File: config.mk
export PLATFORM = ihp-sg13g2
export DESIGN_NAME = grey_count_monitor
export DESIGN_NICKNAME = d
export VERILOG_FILES = /design/src/rtl/grey_count_monitor.sv
export SDC_FILE = /design/constraint.sdc
export NUM_CORES = 1
export LEC_CHECK = 0
export BUFFER_PORTS_ARGS = -buffer_cell sg13g2_buf_4
export CORE_UTILIZATION = 47
export CTS_CLUSTER_DIAMETER = 150
export DETAILED_ROUTE_END_ITERATION = 8
export GPL_TIMING_DRIVEN = 0
export PLACE_DENSITY = 0.7
export SLEW_MARGIN = 20
export SYNTH_ARGS = -nofsm -noshare
export SYNTH_HDL_FRONTEND = slang
export SYNTH_SLANG_ARGS = --single-unit
File: constraint.sdc
create_clock -name clk -period 2.5 [get_ports clk]
set_input_delay 0.5 -clock clk [delete_from_list [all_inputs] [get_ports clk]]
set_output_delay 0.5 -clock clk [all_outputs]
set_load 0.02 [all_outputs]
File: src/rtl/grey_count_monitor.sv
// rtl/grey_count_monitor.sv - Gray-code input monitor: synchronize, decode, classify steps
// Counts up-wraps and illegal multi-bit steps; sticky fault cleared by clr_err.
module grey_count_monitor #(
  parameter int WIDTH       = 4,
  parameter int SYNC_STAGES = 2
) (
  input  logic             clk,
  input  logic             reset,
  input  logic [WIDTH-1:0] g_in,
  input  logic             clr_err,
  output logic [WIDTH-1:0] bin_out,
  output logic             valid,
  output logic             up,
  output logic             step_err,
  output logic [3:0]       err_cnt,
  output logic [7:0]       wrap_cnt
);

  typedef enum logic [1:0] {ST_INIT, ST_TRACK, ST_FAULT} state_t;

  localparam int               CW      = $clog2(SYNC_STAGES + 2);
  localparam logic [WIDTH-1:0] ONE     = WIDTH'(1);
  localparam logic [WIDTH-1:0] BIN_MAX = '1;

  function automatic logic [WIDTH-1:0] gray2bin(input logic [WIDTH-1:0] g);
    logic [WIDTH-1:0] b;
    b[WIDTH-1] = g[WIDTH-1];
    for (int i = WIDTH - 2; i >= 0; i--) b[i] = b[i+1] ^ g[i];
    return b;
  endfunction

  logic [SYNC_STAGES-1:0][WIDTH-1:0] sync_q, sync_d;
  logic [WIDTH-1:0] g_prev_q, g_prev_d;
  logic [WIDTH-1:0] bin_out_q, bin_out_d;
  logic             valid_q, valid_d;
  logic             up_q, up_d;
  logic             step_err_q, step_err_d;
  logic [3:0]       err_cnt_q, err_cnt_d;
  logic [7:0]       wrap_cnt_q, wrap_cnt_d;
  logic [CW-1:0]    init_cnt_q, init_cnt_d;
  state_t           state_q, state_d;

  logic [WIDTH-1:0] g_s, bin_s, bin_prev, diff;
  logic             one_bit, multi_bit, stepped_up;
  logic [3:0]       err_base;

  always_comb begin
    sync_d[0] = g_in;
    for (int i = 1; i < SYNC_STAGES; i++) sync_d[i] = sync_q[i-1];

    g_s        = sync_q[SYNC_STAGES-1];
    bin_s      = gray2bin(g_s);
    bin_prev   = gray2bin(g_prev_q);
    diff       = g_s ^ g_prev_q;
    one_bit    = (diff != '0) && ((diff & (diff - ONE)) == '0);
    multi_bit  = (diff != '0) && !one_bit;
    stepped_up = (bin_s == bin_prev + ONE);
    err_base   = clr_err ? 4'd0 : err_cnt_q;

    g_prev_d   = g_s;
    bin_out_d  = bin_s;
    valid_d    = 1'b0;
    up_d       = up_q;
    step_err_d = step_err_q;
    err_cnt_d  = err_cnt_q;
    wrap_cnt_d = wrap_cnt_q;
    init_cnt_d = init_cnt_q;
    state_d    = state_q;

    case (state_q)
      // Pipeline fill: g_prev is not trustworthy until the chain and g_prev are loaded.
      ST_INIT: begin
        if (init_cnt_q == CW'(SYNC_STAGES)) state_d = ST_TRACK;
        else init_cnt_d = init_cnt_q + CW'(1);
      end
      default: begin
        if (one_bit) begin
          valid_d = 1'b1;
          up_d    = stepped_up;
          if (stepped_up && (bin_prev == BIN_MAX) && (wrap_cnt_q != 8'hFF))
            wrap_cnt_d = wrap_cnt_q + 8'd1;
        end
        // An illegal step on the clearing edge still counts, starting from zero.
        if (multi_bit) begin
          state_d    = ST_FAULT;
          step_err_d = 1'b1;
          err_cnt_d  = (err_base == 4'hF) ? err_base : err_base + 4'd1;
        end else if (clr_err) begin
          state_d    = ST_TRACK;
          step_err_d = 1'b0;
          err_cnt_d  = 4'd0;
        end
      end
    endcase
  end

  always_ff @(posedge clk or posedge reset) begin
    if (reset) begin
      sync_q     <= '0;
      g_prev_q   <= '0;
      bin_out_q  <= '0;
      valid_q    <= 1'b0;
      up_q       <= 1'b0;
      step_err_q <= 1'b0;
      err_cnt_q  <= 4'd0;
      wrap_cnt_q <= 8'd0;
      init_cnt_q <= '0;
      state_q    <= ST_INIT;
    end else begin
      sync_q     <= sync_d;
      g_prev_q   <= g_prev_d;
      bin_out_q  <= bin_out_d;
      valid_q    <= valid_d;
      up_q       <= up_d;
      step_err_q <= step_err_d;
      err_cnt_q  <= err_cnt_d;
      wrap_cnt_q <= wrap_cnt_d;
      init_cnt_q <= init_cnt_d;
      state_q    <= state_d;
    end
  end

  assign bin_out  = bin_out_q;
  assign valid    = valid_q;
  assign up       = up_q;
  assign step_err = step_err_q;
  assign err_cnt  = err_cnt_q;
  assign wrap_cnt = wrap_cnt_q;

endmodule

==> metrics.yaml <==
status: "finished, final reports clean"
cts_tree: "done"
clock_latency_ns: 0.21
min_from: "sync_d[7]$_DFF_PP0_"
critical_path.most_common_cell: "xor2_1"
root_buffer: "buf_4"
yosys.cell_count.top_type: "dfrbpq_1"
ios: 26
clock_sink_count: 34
fin_skew_ns: 0.004409
grt_setup_unrepaired: "false"
yosysSeqAreaShare_pct: 60.80
placed_cell_area_um2: 3139
fill_cells: 287
max_clock_freq_ghz: 0.6178
hold_buffers: 0
cts_resized: 0
post-route-drc-count: 0
wl_um: 4197
vias: 1030
drv_fanout: 0
r2r_end: "wrap_cnt[0]$_DFFE_PP0P_"
dieArea_um2: 12400
gr-total-overflow: 0
final_cell_area_um2: 3302
place_inst: 163
synth_nets: 140
hold_class: "flip-flop to flip-flop"
rows: 19
grtUsageTotal_pct: 5.070
stdcell_count: 178
drive_above_1_share_pct: 23.03
period_share_pct: 64.75
grt_pass1_vias: 1118
avgSynthCellArea_um2: 20.60
tap_cells: 0
endpoint_kind: "flip-flop"
slowest_stage: "xor2_1"
r2r_cells: 8
fp.dieW_um: 111.4
diodes: 0
period_needed_ns: 1.619
worstPathRequired_ns: 2.60
p_leak_nw: 153.3
synthCells: 133
synth_area_leaders: "dfrbpq_1 61%, xor2_1 4.8%, xnor2_1 4.2%"
slew_headroom_pct: 88.22
maxCapViolations: 0
startpoint_type: "flip-flop"
yosysUniqueCellTypes: 31
grt_start_max_net_pins: 9
whs_path_depth: 0
clk_path_buf_depth: 2
synth_top_area_share_pct: 60.80
path_max_fanout: 8
fp.dieH_um: 111.4
yosys.area.top_type: "dfrbpq_1"
cp_cell_sequence: "xor2_1, xor2_1, or2_2, o21ai_1, nand3_1, buf_4, nor2_1, mux2_1"
finish.utilization_pct: 60.63
drt_pass1_iterations: 4
worst_pin_slew_ns: 0.2954
timing_worst_setup_path_type: "flip-flop to flip-flop"
numCtsBuffers: 9
grt_pass1_wl_um: 6861
synth_ff_type: "dfrbpq_1"
gp_congestion: 0.4871
wire_per_inst_um: 23.58
htreeDepth: 3
path_clk_slew_ns: 0.04
ant_nets: 0
setup_viol: 0
mappedNetlistArea_um2: 2740
viasPerCell: 5.787
p_per_area_nw_per_um2: 427.7
synth-seq-cells: 34
coreArea_um2: 5447
critPathMaxStageDelay_ns: 0.24
nNetsFinal: 181
arrival_ns: 1.72
drt_iter0_drc: 44
r2r_slack_ns: 0.88
postCtsSetupBuffers: 0
drv_slew: 0
post-dp-hpwl_um: 3290
yosys_warnings: 1
design_power_total_mw: 1.412
ys_top_cells_by_count: "34 x dfrbpq_1, 10 x inv_1, 9 x xor2_1, 8 x xnor2_1, 7 x nand2_1"
ir_drop_mv: 3.834
setup_tns_ns: 0
r2r_start: "g_prev_d[3]$_DFF_PP0_"
antenna_found_initial: 0
io_buffers: 25
area_growth_pct: 20.53
hold_viol_final: 0
initial_utilization_pct: 50.30
worstHoldEndpoint: "g_prev_d[3]$_DFF_PP0_"
-- cell type report --
cell class              count  area [um2]  area share [%]
repair buffers             30       399.2           12.09
clock inverters             6       32.66          0.9890
multi-input cells          86       990.7           30.00
flip-flops and latches     34        1666           50.44
clock buffers               9       130.6           3.956
inverters                  10       54.43           1.648
plain buffers               3       29.03          0.8791
-- sequential cells by signal, indices dropped and copies added, names as in the netlist --
name,cells
g_prev_q,3
wrap_cnt,8
sync_d,4
valid,1
bin_out,4
up,1
err_cnt,4
g_prev_d,4
init_cnt_q,2
step_err,1
state_q,2
-- logic make-up (layout without fill, tap and decap cells) --
kind of cell / after synthesis / in the layout / synth area share [%]
xor+xnor: 17 / 17 / 9.007
mux: 3 / 3 / 2.053
simple gates: 50 / 50 / 19.01
compound gates: 16 / 16 / 6.089
flops: 34 / 34 / 60.80
buf+inv: 13 / 58 / 3.046
-- placed cells by master, fill, tap and decap left out, types with 2 or more instances in the layout --
cell,count
nor3_1,6
a22oi_1,3
and3_1,2
nor2b_1,3
dfrbpq_1,34
a21o_1,3
o21ai_1,4
nand3_1,6
xor2_1,9
mux2_1,2
a21oi_1,5
buf_1,7
and2_1,3
nand3b_1,4
nor4_2,3
inv_1,16
or4_1,2
xnor2_1,8
nand2_1,7
buf_4,35
nor2_1,6
-- layer usage --
| layer | global-route usage, % | routed length [um] | vias to the layer above |
|---|---|---|---|
| Metal5 | 0 | 0 | - |
| Metal3 | 7.686 | 1715 | 10 |
| Metal1 | - | - | 569 |
| Metal4 | 0 | 55 | 0 |
| Metal2 | 13.30 | 2427 | 451 |
-- worst max-delay path by stage --
| stage | to | cells past startpoint | startpoint | slack [ns] |
|---|---|---|---|---|
| final | wrap_cnt[0]$_DFFE_PP0P_ | 8 | g_prev_d[3]$_DFF_PP0_ | 0.88 |
| after detailed placement | wrap_cnt[0]$_DFFE_PP0P_ | 8 | g_prev_d[2]$_DFF_PP0_ | 0.91 |
| after global routing | wrap_cnt[0]$_DFFE_PP0P_ | 8 | g_prev_d[2]$_DFF_PP0_ | 0.71 |
| after CTS | wrap_cnt[0]$_DFFE_PP0P_ | 8 | g_prev_d[2]$_DFF_PP0_ | 0.90 |
| after floorplan | wrap_cnt[3]$_DFFE_PP0P_ | 8 | g_prev_d[2]$_DFF_PP0_ | 1.13 |
| after global placement | up$_DFFE_PP0P_ | 2 | reset | 0.95 |
-- critical path, delay by kind of cell, from the launching register on --
kind,cells,cell delay (ns)
multiplexers,1,0.20
AO/OA/AOI/OAI,1,0.09
AND/OR/NAND/NOR,3,0.44
XOR/XNOR,2,0.43
flip-flops,1,0.21
buffers and inverters,1,0.13
-- power breakdown --
group / internal [mW] / switching [mW]
clock: 0.139 / 0.125
sequential: 0.845 / 0.0437
combinational: 0.123 / 0.137
-- through the flow --
stage / hold WS [ns] / worst slack, ns
finish: 0.1919 / 0.8813
global placement: 0.1838 / 0.9538
floorplan: 0.1836 / 1.133
detailed placement: 0.1856 / 0.9116
CTS: 0.1956 / 0.9007
global route: 0.2037 / 0.7112
Power figures use the tool's default switching activity.
